==> config.mk <==
export PLATFORM = ihp-sg13g2
export DESIGN_NAME = skid_buffer
export DESIGN_NICKNAME = d
export VERILOG_FILES = /design/src/rtl/skid_buffer.sv
export SDC_FILE = /design/constraint.sdc
export NUM_CORES = 1
export LEC_CHECK = 0
export CAP_MARGIN = 5
export CORE_MARGIN = 20
export CORE_UTILIZATION = 45
export CTS_BUF_LIST = sg13g2_buf_4 sg13g2_buf_8
export DETAILED_ROUTE_END_ITERATION = 12
export DONT_BUFFER_PORTS = 1
export PLACE_DENSITY = 0.73
export REMOVE_ABC_BUFFERS = 1
export SETUP_SLACK_MARGIN = 0.1
export SLEW_MARGIN = 20
export SYNTH_ARGS = -nofsm -noshare
export SYNTH_HDL_FRONTEND = slang
export SYNTH_SLANG_ARGS = --single-unit
==> constraint.sdc <==
create_clock -name clk -period 1.2 [get_ports clk]
set_input_delay 0.12 -clock clk [delete_from_list [all_inputs] [get_ports clk]]
set_output_delay 0.12 -clock clk [all_outputs]
set_load 0.01 [all_outputs]
==> src/rtl/skid_buffer.sv <==
// skid_buffer: two-entry ready/valid register slice (output + skid register).
// All outputs come straight from flops, so the slice breaks every timing path.
`default_nettype none

module skid_buffer #(
  parameter int W = 32
) (
  input  logic         clk,
  input  logic         arst,
  input  logic         in_vld,
  input  logic [W-1:0] in_dat,
  output logic         in_rdy,
  output logic         out_vld,
  output logic [W-1:0] out_dat,
  input  logic         out_rdy
);

  typedef enum logic [1:0] {
    EMPTY = 2'd0,
    BUSY  = 2'd1,
    FULL  = 2'd2
  } state_t;

  state_t         state;
  state_t         state_nxt;
  logic [W-1:0]   odr;
  logic [W-1:0]   sdr;
  logic           odr_we;
  logic           sdr_we;
  logic           odr_from_sdr;
  logic           odr_en;
  logic           sdr_en;

  always_comb begin
    state_nxt    = state;
    odr_we       = 1'b0;
    sdr_we       = 1'b0;
    odr_from_sdr = 1'b0;
    case (state)
      EMPTY: begin
        if (in_vld) begin
          odr_we    = 1'b1;
          state_nxt = BUSY;
        end
      end
      BUSY: begin
        if (in_vld && out_rdy) begin
          odr_we = 1'b1;
        end else if (in_vld) begin
          sdr_we    = 1'b1;
          state_nxt = FULL;
        end else if (out_rdy) begin
          state_nxt = EMPTY;
        end
      end
      FULL: begin
        // in_rdy is low here, so in_dat is never looked at
        if (out_rdy) begin
          odr_we       = 1'b1;
          odr_from_sdr = 1'b1;
          state_nxt    = BUSY;
        end
      end
      default: state_nxt = EMPTY;
    endcase
  end

  // Data registers carry no reset, so loads are blocked while reset is held
  assign odr_en = odr_we & ~arst;
  assign sdr_en = sdr_we & ~arst;

  always_ff @(posedge clk or posedge arst) begin
    if (arst) begin
      state   <= EMPTY;
      in_rdy  <= 1'b1;
      out_vld <= 1'b0;
    end else begin
      state   <= state_nxt;
      in_rdy  <= (state_nxt != FULL);
      out_vld <= (state_nxt != EMPTY);
    end
  end

  always_ff @(posedge clk) begin
    if (odr_en) begin
      odr <= odr_from_sdr ? sdr : in_dat;
    end
    if (sdr_en) begin
      sdr <= in_dat;
    end
  end

  assign out_dat = odr;

endmodule

`default_nettype wire

==> ihp-sg13g2_excerpts/config.mk <==
# Excerpt of ihp-sg13g2/config.mk
# The design's config.mk overrides what is set with ?=.
export DONT_USE_CELLS += \
sg13g2_lgcp_1 \
sg13g2_sighold \
sg13g2_slgcp_1 \
sg13g2_dfrbp_2
export IO_PLACER_V ?= Metal2
export IO_PLACER_H ?= Metal3
export CORE_MARGIN ?= 17.5
export PLACE_DENSITY ?= 0.65
export MIN_ROUTING_LAYER    ?= Metal2
export MAX_ROUTING_LAYER    ?= Metal5
==> ihp-sg13g2_excerpts/tech.lef <==
# Excerpt of ihp-sg13g2/lef/sg13g2_tech.lef
LAYER Metal2
  TYPE ROUTING ;
  DIRECTION VERTICAL ;
  PITCH 0.48 ;
  WIDTH 0.20 ;
END Metal2
LAYER Metal3
  TYPE ROUTING ;
  DIRECTION HORIZONTAL ;
  PITCH 0.42 ;
  WIDTH 0.20 ;
END Metal3
LAYER Metal4
  TYPE ROUTING ;
  DIRECTION VERTICAL ;
  PITCH 0.48 ;
  WIDTH 0.20 ;
END Metal4
LAYER Metal5
  TYPE ROUTING ;
  DIRECTION HORIZONTAL ;
  PITCH 0.42 ;
  WIDTH 0.20 ;
END Metal5
# Excerpt of ihp-sg13g2/lef/sg13g2_stdcell.lef
SITE CoreSite
  CLASS CORE ;
  SIZE 0.48 BY 3.78 ;
END CoreSite
==> ihp-sg13g2_excerpts/setRC.tcl <==
# Excerpt of ihp-sg13g2/setRC.tcl
# Resistance in kohm and capacitance in pF, per um of wire. Final timing uses extracted values instead.
set_layer_rc -layer Metal2 -resistance 2.53519E-03 -capacitance 1.69121E-04
set_layer_rc -layer Metal3 -resistance 1.54329E-03 -capacitance 1.82832E-04
set_layer_rc -layer Metal4 -resistance 6.31424E-04 -capacitance 1.66454E-04
set_layer_rc -layer Metal5 -resistance 6.84051E-04 -capacitance 8.57431E-05
set_wire_rc -signal -resistance 2.07259E-03 -capacitance 1.73072E-04
set_wire_rc -clock -resistance 2.48603E-03 -capacitance 1.44812E-04
==> ihp-sg13g2_excerpts/cells.lib <==
/* Excerpt of the cell library that the flow read, with its values unchanged. It holds, for a
   selection of cell families, the type with the most instances after synthesis of run 1. It also
   covers part of the worst setup path after synthesis of run 1. Delay tables are given for some
   arcs of that path, cut to the rows and columns near its slews and loads. Where several tables fit
   an arc's edges, the slowest sets its delay; tables that set no delay on this path are left out.
   The other tables are samples, cut to their first index points. Everything else is left out. */
/* ihp-sg13g2/lib/sg13g2_stdcell_typ_1p20V_25C.lib */
library (sg13g2_stdcell_typ_1p20V_25C) {
  delay_model : table_lookup;
  capacitive_load_unit (1,pf);
  leakage_power_unit : "1pW";
  time_unit : "1ns";
  voltage_unit : "1V";
  nom_temperature : 25;
  nom_voltage : 1.2;
  operating_conditions (sg13g2_stdcell_typ_1p20V_25C) {
    process : 1;
    temperature : 25;
    voltage : 1.2;
  }
  lu_table_template (TIMING_DELAY_7x7ds1) {
    variable_1 : input_net_transition;
    variable_2 : total_output_net_capacitance;
  }
  power_lut_template (passive_POWER_7x1ds1) {
    variable_1 : input_transition_time;
  }
  cell (sg13g2_a21oi_1) {
    area : 9.072;
    cell_leakage_power : 114.477;
    pin (Y) {
      direction : "output";
      function : "!((A1*A2)+B1)";
    }
    pin (A1) {
      direction : "input";
      capacitance : 0.00301392;
      rise_capacitance : 0.00298592;
      fall_capacitance : 0.00304192;
    }
    pin (A2) {
      direction : "input";
      capacitance : 0.00304949;
      rise_capacitance : 0.00309582;
      fall_capacitance : 0.00300316;
    }
    pin (B1) {
      direction : "input";
      capacitance : 0.00287829;
      rise_capacitance : 0.0029488;
      fall_capacitance : 0.00280779;
    }
  }
  cell (sg13g2_and3_1) {
    area : 12.7008;
    pin (X) {
      direction : "output";
      function : "(A*B*C)";
      timing () {
        related_pin : "C";
        timing_sense : positive_unate;
        timing_type : combinational;
        cell_rise (TIMING_DELAY_7x7ds1) {
          index_1 ("0.0186, 0.0966, 0.174");
          index_2 ("0.001, 0.0234");
          values ( \
            "0.102966, 0.178324", \
            "0.132, 0.208011", \
            "0.152779, 0.230248" \
          );
        }
      }
    }
    pin (A) {
      direction : "input";
      capacitance : 0.00253572;
      rise_capacitance : 0.0025286;
      fall_capacitance : 0.00254283;
    }
    pin (B) {
      direction : "input";
      capacitance : 0.00251441;
      rise_capacitance : 0.00255653;
      fall_capacitance : 0.00247229;
    }
    pin (C) {
      direction : "input";
      capacitance : 0.00252248;
      rise_capacitance : 0.00257661;
      fall_capacitance : 0.00246835;
    }
  }
  cell (sg13g2_buf_8) {
    area : 23.5872;
    pin (X) {
      direction : "output";
      function : "A";
      timing () {
        related_pin : "A";
        timing_sense : positive_unate;
        timing_type : combinational;
        cell_rise (TIMING_DELAY_7x7ds1) {
          index_1 ("0.0186, 0.0966, 0.174");
          index_2 ("0.001, 0.1872");
          values ( \
            "0.0558704, 0.128711", \
            "0.0936785, 0.167695", \
            "0.118276, 0.194256" \
          );
        }
      }
    }
    pin (A) {
      direction : "input";
      capacitance : 0.00856578;
      rise_capacitance : 0.00870885;
      fall_capacitance : 0.00842272;
    }
  }
  cell (sg13g2_dfrbpq_1) {
    area : 48.9888;
    cell_leakage_power : 510.516;
    pin (Q) {
      direction : "output";
      function : "IQ";
      timing () {
        related_pin : "CLK";
        timing_sense : non_unate;
        timing_type : rising_edge;
        cell_rise (TIMING_DELAY_7x7ds1) {
          index_1 ("0.0186, 0.0966, 0.174");
          index_2 ("0.001, 0.0234, 0.039");
          values ( \
            "0.156312, 0.221556, 0.264872", \
            "0.193883, 0.259702, 0.303134", \
            "0.219552, 0.28525, 0.328671" \
          );
        }
      }
    }
    pin (CLK) {
      direction : "input";
      capacitance : 0.00276968;
      rise_capacitance : 0.00296935;
      fall_capacitance : 0.00253673;
      internal_power () {
        rise_power (passive_POWER_7x1ds1) {
          index_1 ("0.0186, 0.0966");
          values ( \
            "0.0110468, 0.0106605" \
          );
        }
      }
    }
    pin (D) {
      direction : "input";
      capacitance : 0.00141962;
      rise_capacitance : 0.00140953;
      fall_capacitance : 0.00142972;
    }
    pin (RESET_B) {
      direction : "input";
      capacitance : 0.00508666;
      rise_capacitance : 0.00509659;
      fall_capacitance : 0.00507838;
    }
    ff (IQ,IQN) {
      clear : "RESET_B'";
      clocked_on : "CLK";
      next_state : "D";
    }
  }
  cell (sg13g2_inv_1) {
    area : 5.4432;
    cell_leakage_power : 63.0032;
    pin (Y) {
      direction : "output";
      function : "!(A)";
    }
    pin (A) {
      direction : "input";
      capacitance : 0.00286745;
      rise_capacitance : 0.0029192;
      fall_capacitance : 0.00281571;
    }
  }
  cell (sg13g2_mux2_1) {
    area : 18.144;
    pin (X) {
      direction : "output";
      function : "(!S*A0)+(S*A1)";
      timing () {
        related_pin : "S";
        timing_sense : negative_unate;
        timing_type : combinational;
        when : "(A0 * !A1)";
        cell_fall (TIMING_DELAY_7x7ds1) {
          index_1 ("0.0186, 0.0966, 0.174");
          index_2 ("0.001, 0.0234");
          values ( \
            "0.138607, 0.204684", \
            "0.171992, 0.237997", \
            "0.193266, 0.259153" \
          );
        }
      }
    }
    pin (A0) {
      direction : "input";
      capacitance : 0.00278055;
      rise_capacitance : 0.00282301;
      fall_capacitance : 0.00273808;
    }
    pin (A1) {
      direction : "input";
      capacitance : 0.00288461;
      rise_capacitance : 0.0029269;
      fall_capacitance : 0.00284232;
    }
    pin (S) {
      direction : "input";
      capacitance : 0.00505031;
      rise_capacitance : 0.00509659;
      fall_capacitance : 0.00500403;
    }
  }
  cell (sg13g2_nor2b_2) {
    area : 12.7008;
    pin (Y) {
      direction : "output";
      function : "!(A+!B_N)";
      timing () {
        related_pin : "B_N";
        timing_sense : positive_unate;
        timing_type : combinational;
        cell_rise (TIMING_DELAY_7x7ds1) {
          index_1 ("0.0186, 0.0966, 0.174");
          index_2 ("0.001, 0.0468");
          values ( \
            "0.0785573, 0.213982", \
            "0.116584, 0.252127", \
            "0.14183, 0.278166" \
          );
        }
      }
    }
    pin (A) {
      direction : "input";
      capacitance : 0.00567165;
      rise_capacitance : 0.00582798;
      fall_capacitance : 0.00551533;
    }
    pin (B_N) {
      direction : "input";
      capacitance : 0.00268047;
      rise_capacitance : 0.00272502;
      fall_capacitance : 0.00263592;
    }
  }
}
== Cells and area after synthesis of run 1, for the excerpt's cell types ==
Instances and area
  dfrbpq_1: number 68, area 3331.2 µm²
  inv_1: number 36, area 196.0 µm²
  a21oi_1: number 34, area 308.4 µm²
  mux2_1: number 32, area 580.6 µm²
  buf_8: number 5, area 117.9 µm²
  nor2b_2: number 3, area 38.1 µm²
  and3_1: number 1, area 12.7 µm²
  other types (15): number 103, area 1368.1 µm²
  total: number 282, area 5953.0 µm²

== Worst setup path after synthesis of run 1, arc by arc ==
OpenSTA, ideal clock, no wires.
Launch
  path type: register -> register
  launch clock arrival: 0.0000 ns
Arc by arc
  dfrbpq_1: arc CLK->Q, edge in and out rise->rise, slew at the input 0.0000 ns, fanout 4, load 0.0142 pF, arc delay 0.1858 ns, output arrival 0.1858 ns
  nor2b_2: arc B_N->Y, edge in and out rise->rise, slew at the input 0.0680 ns, fanout 1, load 0.0087 pF, arc delay 0.1254 ns, output arrival 0.3112 ns
  buf_8: arc A->X, edge in and out rise->rise, slew at the input 0.0552 ns, fanout 9, load 0.0238 pF, arc delay 0.0826 ns, output arrival 0.3939 ns
  and3_1: arc C->X, edge in and out rise->rise, slew at the input 0.0270 ns, fanout 1, load 0.0087 pF, arc delay 0.1321 ns, output arrival 0.5259 ns
  buf_8: arc A->X, edge in and out rise->rise, slew at the input 0.0551 ns, fanout 5, load 0.0622 pF, arc delay 0.0977 ns, output arrival 0.6236 ns
  buf_16: arc A->X, edge in and out rise->rise, slew at the input 0.0453 ns, fanout 10, load 0.0510 pF, arc delay 0.0788 ns, output arrival 0.7024 ns
  mux2_1: arc S->X, edge in and out rise->fall, slew at the input 0.0277 ns, fanout 1, load 0.0014 pF, arc delay 0.1438 ns, output arrival 0.8462 ns
End of the path
  data arrival time: 0.8462 ns
  required time: 1.0784 ns
  setup slack: 0.2322 ns

==> results of run 1 <==
logic make-up (layout without fill, tap and decap cells):
group,after synthesis,in the layout,share of synthesized area [%]
multiplexers,32,32,9.753
flip-flops,68,68,55.96
other,1,64,0.1219
buffers and inverters,68,140,12.77
AO/OA/AOI/OAI,69,69,13.50
AND/OR/NAND/NOR,44,44,7.894
cells in the final DEF, fill, tap and decap left out:
master and instances:
mux2_1 32, and3_1 1, nand2_1 1, nor2_1 2
nand2b_1 1, inv_1 48, a21oi_1 34, a21o_1 1
dlygate4sd3_1 35, nor4_1 28, and2_1 2, a221oi_1 32
nor4_2 4, dfrbpq_2 1, dfrbpq_1 67, o21ai_1 2
tiehi 64, or3_2 1, buf_4 6, buf_2 13
buf_1 18, nor2b_2 3, nor2b_1 1, buf_8 20
layer usage:
layer,track usage (%),up-vias,wire length (um)
Metal4,0.1927,0,291
Metal2,18.17,1147,6446
Metal1,-,1282,-
Metal3,10.88,49,5207
Metal5,0,-,0
final timing paths:
| path | start | to | depth (start not counted) |
|---|---|---|---|
| max in group asynchronous | arst | state[0] | 1 |
| min reg2reg | sdr[26] | out_dat[26] | 2 |
| max reg2reg | state[0] | sdr[28] | 5 |
| min in group asynchronous | arst | state[1] | 1 |
| max | state[0] | sdr[28] | 5 |
| min | arst | out_dat[17] | 2 |
sequential cells by signal (all words and copies together) (netlist names):
| register | cells |
|---|---|
| in_rdy | 1 |
| out_dat | 32 |
| out_vld | 1 |
| sdr | 32 |
| state | 2 |
metrics by stage:
| stage | setup WS, ns | TNS (ns) | hold WS [ns] | cell area [um2] | util, % |
|---|---|---|---|---|---|
| final | 0.1522 | 0 | -0.06174 | 7337 | 58.35 |
| after global routing | 0.09507 | 0 | -0.03768 | 7337 | 58.35 |
| after global placement | 0.1264 | 0 | 0.1990 | 6183 | 49.17 |
| after floorplan | -0.4592 | -23.71 | 0.1802 | 5846 | - |
| after CTS | 0.09936 | 0 | -0.05525 | 7221 | 57.42 |
| after detailed placement | 0.05951 | 0 | 0.1928 | 6183 | 49.17 |
power by group:
group	internal (mW)	switching (mW)
logic	0.506	0.402
registers	4.06	0.382
clock network	1.03	0.647
cell type report:
type / instances / area [um2] / share of cell area (%)
Clock buffer: 17 / 391.9 / 5.341
Clock inverter: 12 / 65.32 / 0.8902
Inverter: 36 / 196.0 / 2.671
Multi-Input combinational cell: 145 / 1900 / 25.89
Sequential cell: 68 / 3333 / 45.43
Tie cell: 64 / 464.5 / 6.330
Timing Repair Buffer: 75 / 987.0 / 13.45
worst register-to-register path, stage by stage, from the launching register on:
cell      delay [ns]
dfrbpq_1        0.22
nor2b_2         0.16
and3_1          0.18
buf_8           0.11
buf_1           0.10
mux2_1          0.16
timing repair:
action                                  in CTS  in global routing
pin swaps                                    0                  3
hold buffers                                34                  1
endpoints found under the setup margin      23                 28
setup buffers                                0                  1
hold endpoints to repair                    68                 28
resized for setup                            9                 20
==> impl_results.md, run 1 <==
- Status: finished, violations left
- Violated checks: negative hold slack, max-fanout violations
- RSZ-0062 raised after global routing: false
- Port-buffer cells: 0
- CTS max path bufs: 2
- Yosys top cell area share: a little under three fifths
- Slew @ Worst Pin: ~0.21 ns
- H-tree depth: 4
- Setup crit end kind: flop
- Leakage: around 380 nW
- CP cell instances: nor2b_2 -> and3_1 -> buf_8 -> buf_1 -> mux2_1
- Synth Cell Area: between 5000 and 6000 um2
- Ratio of final minimum period to clock period: around 87%
- Maximum fanout along the worst path: 8
- Slew Viols, Final: 0
- Drt drc: 0
- Chip height: roughly 160 um
- Vias: 2,478
- Crit path DAT: 1.26 ns
- Total Power: roughly 7.0 mW
- Clock buffer count from CTS: 17
- Largest net degree at the start of global routing: 36
- Congestion Overflow GR: 0
- Setup Viol. Count Final: 0
- Die Wd: between 150 and 200 um
- Max Cap Viol: 0
- Post-synth top cells: 68 x dfrbpq_1, 36 x inv_1, 34 x a21oi_1
- Routed vias/inst: 5.942
- GP Congestion: about 0.50
- Total power density per cell area: 958.0 nW/um2
- Placed cell count: 352
- Clock slew at reported path FFs: ~0.03 ns
- First-pass GRT wire length: ~19,000 um
- Synth Warn #: 1
- Wire per inst: ~29 um
- Synth top area cells: dfrbpq_1 56%, mux2_1 9.8%, a221oi_1 7.8%, nor4_1 5.9%, a21oi_1 5.2%
- Register bit count reported by yosys: slightly below 70
- CTS tree: done
- Fmax: about 950 MHz
- Hold Crit Class: in2reg
- Final HPWL DP: 8563 um
- CP Class: reg2reg
- Final hold vios: 32
- Hold Worst Slack: -0.06174 ns
- Routed wire length: 11,940 um
- Final Skew: between 0.0015 and 0.002 ns
- Core Footprint: about 13,000 um2
- FF-to-FF setup slack: between 0.15 and 0.2 ns
- Die Area: approximately 24,000 um2
- Final Non-Filler Cells: roughly 420
- Cell Rows: 29
- Critical path required time: between 1 and 1.5 ns
- Crit path launch type: flop
- Io pins: 70
- Total Nets Final: 443
- Synth Instances: approximately 280
- Sequential cell area fraction in the yosys report: a little under three fifths
- ANT nets after route: 0
- Number of global-route vias before repair: roughly 2,600
- Initial Utilization: approximately 47%
- VDD IR max: between 0.006 and 0.007 V
- Worst skew pair latency: around 0.33 ns
- Largest area contributor in the netlist: dfrbpq_1
- Cell with the most instances after synthesis: dfrbpq_1
- Fillers: 656
- Syn_area_per_cell: between 20 and 25 um2
- DR iter-0 viols: between 150 and 200
- Drt pass-1 iters: 4
- Total track usage: approximately 7.1%
- Share of cells above drive strength 1: 11.51%
- Worst rel slew slack: about nine tenths
- Synth-to-layout area growth: 23.26%
- # clock sinks: between 60 and 70
- Antenna violations before repair: 0
- Tap cells: 0
- CP top delay family: simple AND/OR/NAND/NOR gates
- Crit path buf inv count: 2
- Max-fanout violation count: 1
- Root buf cell: buf_4
- Ys flop type: dfrbpq_1
- Critical path's slowest cell: dfrbpq_1
- Slowest stage delay, CP: 0.22 ns
- Crit path time final: approximately 1.0 ns
- Antenna cells: 0
- Yosys cell types: 22
Note: power is estimated with default switching activity, not from simulation.
==> run 2: changes to the inputs <==
- ABC_AREA: default -> 1
- PLACE_DENSITY: 0.73 -> 0.58
- RECOVER_POWER: default -> 50
==> run 2 against run 1 <==
  * The flow still finishes with violations (negative hold slack, max-fanout violations)
  * Die area grew 1.0%
  * Cell area up 3.6%
  * Flip-flop and latch count stayed put
  * Sequential power decreased by 4%
  * Routed wire length rose by 0.61%
  * Count of clock-buffer cells in the layout unchanged
  * Sequential share of layout area decreased by 1.6 points
  * Largest power group unchanged
  * Highest routed layer unchanged
==> impl_results.md, run 2 <==
- Share of cells above drive strength 1: under 10%
- Hold Worst Slack: -0.01559 ns
- Commonest non-fill, non-tap cells in the layout: 229 x nand2_1, 68 x dfrbpq_1, 65 x nand3_1, 64 x tiehi, 35 x dlygate4sd3_1
- Sequential cell area fraction in the yosys report: 55.18%
- Io pins: 70
- Ratio of final minimum period to clock period: between 80% and 90%
- Congestion Overflow GR: 0
- Largest area contributor in the netlist: dfrbpq_1
- Chip height: around 160 um
- VDD IR max: 0.01081 V
- Total track usage: 6.919%
- Crit path time final: between 1 and 1.5 ns
- Crit path launch type: flop
- Synth top area cells: dfrbpq_1 55%, nand2_1 27%, nand3_1 9.8%, buf_8 1.6%, buf_4 1.4%
- Syn_area_per_cell: roughly 15 um2
- Leakage: 352.7 nW
- Slew Viols, Final: 0
- Cell Rows: 29
- Total Nets Final: 576
- Cell with the most instances after synthesis: nand2_1
- ANT nets after route: 0
- Area occupied by multi-input gates: ~2300 um2
- Number of global-route vias before repair: around 3,000
- Worst skew pair latency: between 0.3 and 0.4 ns
- DP Area: 6532 um2
- Slew @ Worst Pin: about 0.23 ns
- Largest net degree at the start of global routing: 19
- Antenna violations before repair: 0
- Synth Cell Area: 6037 um2
- Setup crit end kind: flop
- Register bit count reported by yosys: approximately 70
- Routed wire length: ~12,000 um
- Reg area: approximately 3300 um2
- CTS max path bufs: 2
- Total power density per cell area: approximately 880 nW/um2
- Fin area: between 7000 and 8000 um2
- Tap cells: 0
- Port-buffer cells: 0
- Core Footprint: ~13,000 um2
- RSZ-0062 raised after global routing: true
- Final hold vios: 10
- # clock sinks: 68
- Final Skew: 0.002992 ns
- GR Util Metal4: 0%
- Max-fanout violation count: 1
- Yosys top cell area share: a little under three fifths
- Vias: 2,825
- Synth Warn #: 1
- Fillers: just over 700
- GR Util Metal3: ~11%
- Worst rel slew slack: ~91%
- Max Cap Viol: 0
- Setup Viol. Count Final: 0
- Status: finished, violations left
- Yosys cell types: 17
- Ys flop type: dfrbpq_1
- Hold Crit Class: in2reg
- Most common cell after layout, fill and taps aside: nand2_1
- H-tree depth: 4
- Routed vias/inst: roughly 5
- Most Crowded Layer GR: Metal2
- Final TNS setup: 0 ns
- Critical path required time: 1.41 ns
- Crit path DAT: approximately 1.2 ns
- Clock buffer count from CTS: 17
- CTS tree: done
- Violated checks: negative hold slack, max-fanout violations
- Drt pass-1 iters: 4
- Antenna cells: 0
- CP Class: reg2reg
- Fmax: a little under 1000 MHz
- Root buf cell: buf_4
- Drt drc: 0
- Synth-to-layout area growth: 25.94%
- Synth Instances: around 410
- Final HPWL DP: approximately 8600 um
- First-pass GRT wire length: about 19,000 um
- Die Wd: ~160 um
- Initial Utilization: a little under half
- GP Congestion: around 0.5
- DR iter-0 viols: 154
- GRT Metal2 Usage: 16.82%
- Die Area: 24,280 um2
- Post-synth top cells: 228 x nand2_1, 68 x dfrbpq_1, 65 x nand3_1
- Clock slew at reported path FFs: around 0.030 ns
- Wire per inst: ~22 um
- Maximum fanout along the worst path: 8
## run 2: cell count changes after synthesis, sizes merged, moves of 28 or more
cell / change
a21oi: -32
a221oi: -32
inv: -28
mux2: -32
nand2: +229
nand3: +65
nor4: -32
## run 2: layout make-up
| cell class | count | area share (%) |
|---|---|---|
| Timing Repair Buffer | 79 | 12.74 |
| Tie cell | 64 | 6.110 |
| Clock inverter | 12 | 0.8592 |
| Multi-Input combinational cell | 302 | 30.74 |
| Clock buffer | 17 | 5.155 |
| Sequential cell | 68 | 43.82 |
| Inverter | 8 | 0.5728 |
## run 2: cells by family after synthesis
logic type | share of synthesized area [%]
AND/OR/NAND/NOR | 38.32
AO/OA/AOI/OAI | 0.3907
buffers and inverters | 5.981
flip-flops | 55.18
other | 0.1202
## run 2: worst paths after layout
kind | start | to | slack (ns) | cells past startpoint
min in group asynchronous | arst | out_vld | 0.02 | 1
worst min register to register | sdr[14] | sdr[14] | 0.29 | 2
worst max-delay path | state[1] | sdr[22] | 0.18 | 6
worst min-delay path | out_rdy | out_dat[21] | -0.02 | 4
max in group asynchronous | arst | state[1] | 0.78 | 3
worst max register to register | state[1] | sdr[22] | 0.18 | 6
## run 2: power breakdown
part,total (mW),internal [mW],switching [mW]
clock,1.69,1.03,0.659
combinational,0.699,0.328,0.371
sequential,4.28,3.97,0.314
## run 2: critical path, stage by stage, from the launching register on
cell	delay, ns
dfrbpq_1	0.19
nor2_1	0.09
nor2b_2	0.13
nand2_1	0.17
buf_1	0.20
nand2_1	0.06
nand2_1	0.06
## run 2: metrics by stage
step / utilization [%] / hold WS (ns) / cells / setup slack [ns] / total power, mW
2_1_floorplan: - / 0.2266 / 442 / -0.5140 / 4.657
3_3_place_gp: 51.72 / 0.2293 / 482 / 0.1430 / 4.897
3_5_place_dp: 51.72 / 0.2333 / 482 / 0.1484 / 4.930
4_1_cts: 59.74 / 0.005305 / 545 / 0.1147 / 6.724
5_1_grt: 60.20 / -0.003549 / 550 / 0.06557 / 6.977
6_report: 60.20 / -0.01559 / 550 / 0.1761 / 6.675
## run 2: layer usage
metal   wire length (um)  up-vias
Metal3              5507       47
Metal4               211        0
Metal5                 0        -
Metal1                 -     1540
Metal2              6298     1238
## run 2: timing repair
action                                  in CTS  in global routing
resized for setup                            0                  9
endpoints found under the setup margin       0                 40
hold buffers                                34                  1
setup buffers                                0                  2
hold endpoints to repair                    63                  2
==> run 3: changes to the inputs <==
- CORE_MARGIN: 20 -> 18
==> run 3 against run 2 <==
  * The flow still finishes with violations (negative hold slack, max-fanout violations)
  * Non-clock buffer count decreased by 2
  * Critical endpoint is now out_dat[16]
  * Sequential share of layout area increased by 0.14 points
  * Largest cell class unchanged
  * Register-to-register slack improved by 0.02 ns
  * Hold slack got worse by 0.0024 ns
  * Sequential power about the same
  * Clock skew about the same
  * Combinational power decreased by 1%
  * Cell count decreased by 0.36%
  * Total power about the same
  * Global-route usage increased by 0.20 points
==> impl_results.md, run 3 (synthesis results as in run 2) <==
- Status: finished, violations left
- Violated checks: negative hold slack, max-fanout violations
- Die Wd: 151.8 um
- Maximum fanout along the worst path: 8
- Drt pass-1 iters: 4
- Setup crit end kind: flop
- Fin area: 7579 um2
- Initial Utilization: approximately 46%
- Root buf cell: buf_4
- Total Nets Final: 574
- FF-to-FF setup slack: 0.20 ns
- Chip height: about 150 um
- Wire per inst: roughly 22 um
- Share of cells above drive strength 1: between 7 and 8%
- Hold Crit Class: in2reg
- Antenna cells: 0
- Slew @ Worst Pin: around 0.22 ns
- Largest net degree at the start of global routing: 24
- Final Skew: about 0.0026 ns
- Final HPWL DP: 8490 um
- Clock slew at reported path FFs: about 0.030 ns
- Total Power: between 6 and 7 mW
- Commonest non-fill, non-tap cells in the layout: 228 x nand2_1, 68 x dfrbpq_1, 65 x nand3_1, 64 x tiehi, 36 x dlygate4sd3_1
- CTS max path bufs: 2
- Final hold vios: 2
- Critical path's slowest cell: dlygate4sd3_1
- Vias: ~2,800
- Die Area: ~23,000 um2
- # clock sinks: 68
- Total track usage: ~7.1%
- Pre-CTS setup slack: between 0.1 and 0.15 ns
- Core Footprint: 13,060 um2
- Worst skew pair latency: approximately 0.33 ns
- Slew Viols, Final: 0
- CTS tree: done
- ANT nets after route: 0
- Antenna violations before repair: 0
- RSZ-0062 raised after global routing: false
- Slowest stage delay, CP: 0.41 ns
- Most common cell after layout, fill and taps aside: nand2_1
- Max Cap Viol: 0
- Ratio of final minimum period to clock period: between 80% and 90%
- CP Class: in2reg
- CP cell instances: dlygate4sd3_1 -> inv_1 -> nand2_1 -> nand2_1 -> nand2_1 -> nand2_2 -> buf_2 -> nand2_1 -> nand2_1
- First-pass GRT wire length: about 19,000 um
- Drt drc: 0
- Routed vias/inst: 5.113
- Number of global-route vias before repair: 2,848
- Crit path launch type: primary input
- Max-fanout violation count: 1
- GP Congestion: about 0.49
- Crit path time final: 1.030 ns
- Util after Layout: approximately 58%
- Final TNS setup: 0 ns
- Fmax: around 970 MHz
- Clock buffer count from CTS: 17
- H-tree depth: 4
- Port-buffer cells: 0
- Hold Worst Slack: -0.01803 ns
- Tap cells: 0
- VDD IR max: between 0.009 and 0.01 V
- Cell Rows: 30
- Crit path DAT: ~1.3 ns
- Critical path required time: 1.41 ns
- Leakage: around 380 nW
- Synth-to-layout area growth: 25.55%
- Final WS setup: roughly 0.17 ns
- Worst rel slew slack: roughly nine tenths
- DR iter-0 viols: 109
- Total power density per cell area: just under 900 nW/um2
- Setup Viol. Count Final: 0
- Routed wire length: roughly 12,000 um
- Congestion Overflow GR: 0
- DP Area: 6468 um2
- Io pins: 70
- Most Frequent Cell on Critical Path: nand2_1
run 3: cell count changes in the layout (fill, tap and decap cells not counted), sizes merged:
cell,before,now
dlygate4sd3,35,36
buf,61,58
run 3: through the flow:
stage | hold WS (ns) | instances
final | -0.01803 | 548
after global routing | 0.001287 | 548
after CTS | -0.007838 | 541
after detailed placement | 0.2298 | 478
after global placement | 0.2297 | 478
after floorplan | 0.2266 | 442
run 3: critical path, delay by kind of cell:
| family | cells | cell delay, ns |
|---|---|---|
| buf+inv | 3 | 0.65 |
| simple gates | 6 | 0.47 |
run 3: layout make-up:
type,instances,area [um2]
inverter,8,43.55
multi-input combinational,302,2341
clock inverter,12,65.32
clock buffer,17,391.9
tie,64,464.5
sequential,68,3331
fill,766,5485
timing repair buffer,77,941.7
run 3: where the power goes:
part           internal [mW]  switching [mW]
sequential              3.97           0.312
combinational          0.319           0.372
clock                   1.03           0.668
run 3: layer usage:
layer	vias to the layer above	track usage (%)	routed length, um
Metal5	-	0	0
Metal4	0	0	150
Metal3	31	11.63	5445
Metal2	1233	17.53	6295
Metal1	1538	-	-
run 3: path summary, 6_finish.rpt:
check / end / depth (start not counted) / start
setup reg to reg: out_dat[17] / 8 / state[1]
hold / removal: out_dat[10] / 4 / out_rdy
min in group asynchronous: state[1] / 3 / arst
setup / recovery: out_dat[16] / 9 / out_rdy
max in group asynchronous: out_vld / 3 / arst
hold reg to reg: sdr[12] / 2 / sdr[12]
run 3: repair_timing:
item,4_1_cts,5_1_grt
setup endpoints to repair,3,62
gates resized for setup,1,11
hold buffers,34,2
setup buffers,0,1
pin swaps,0,0
hold endpoints to repair,64,6
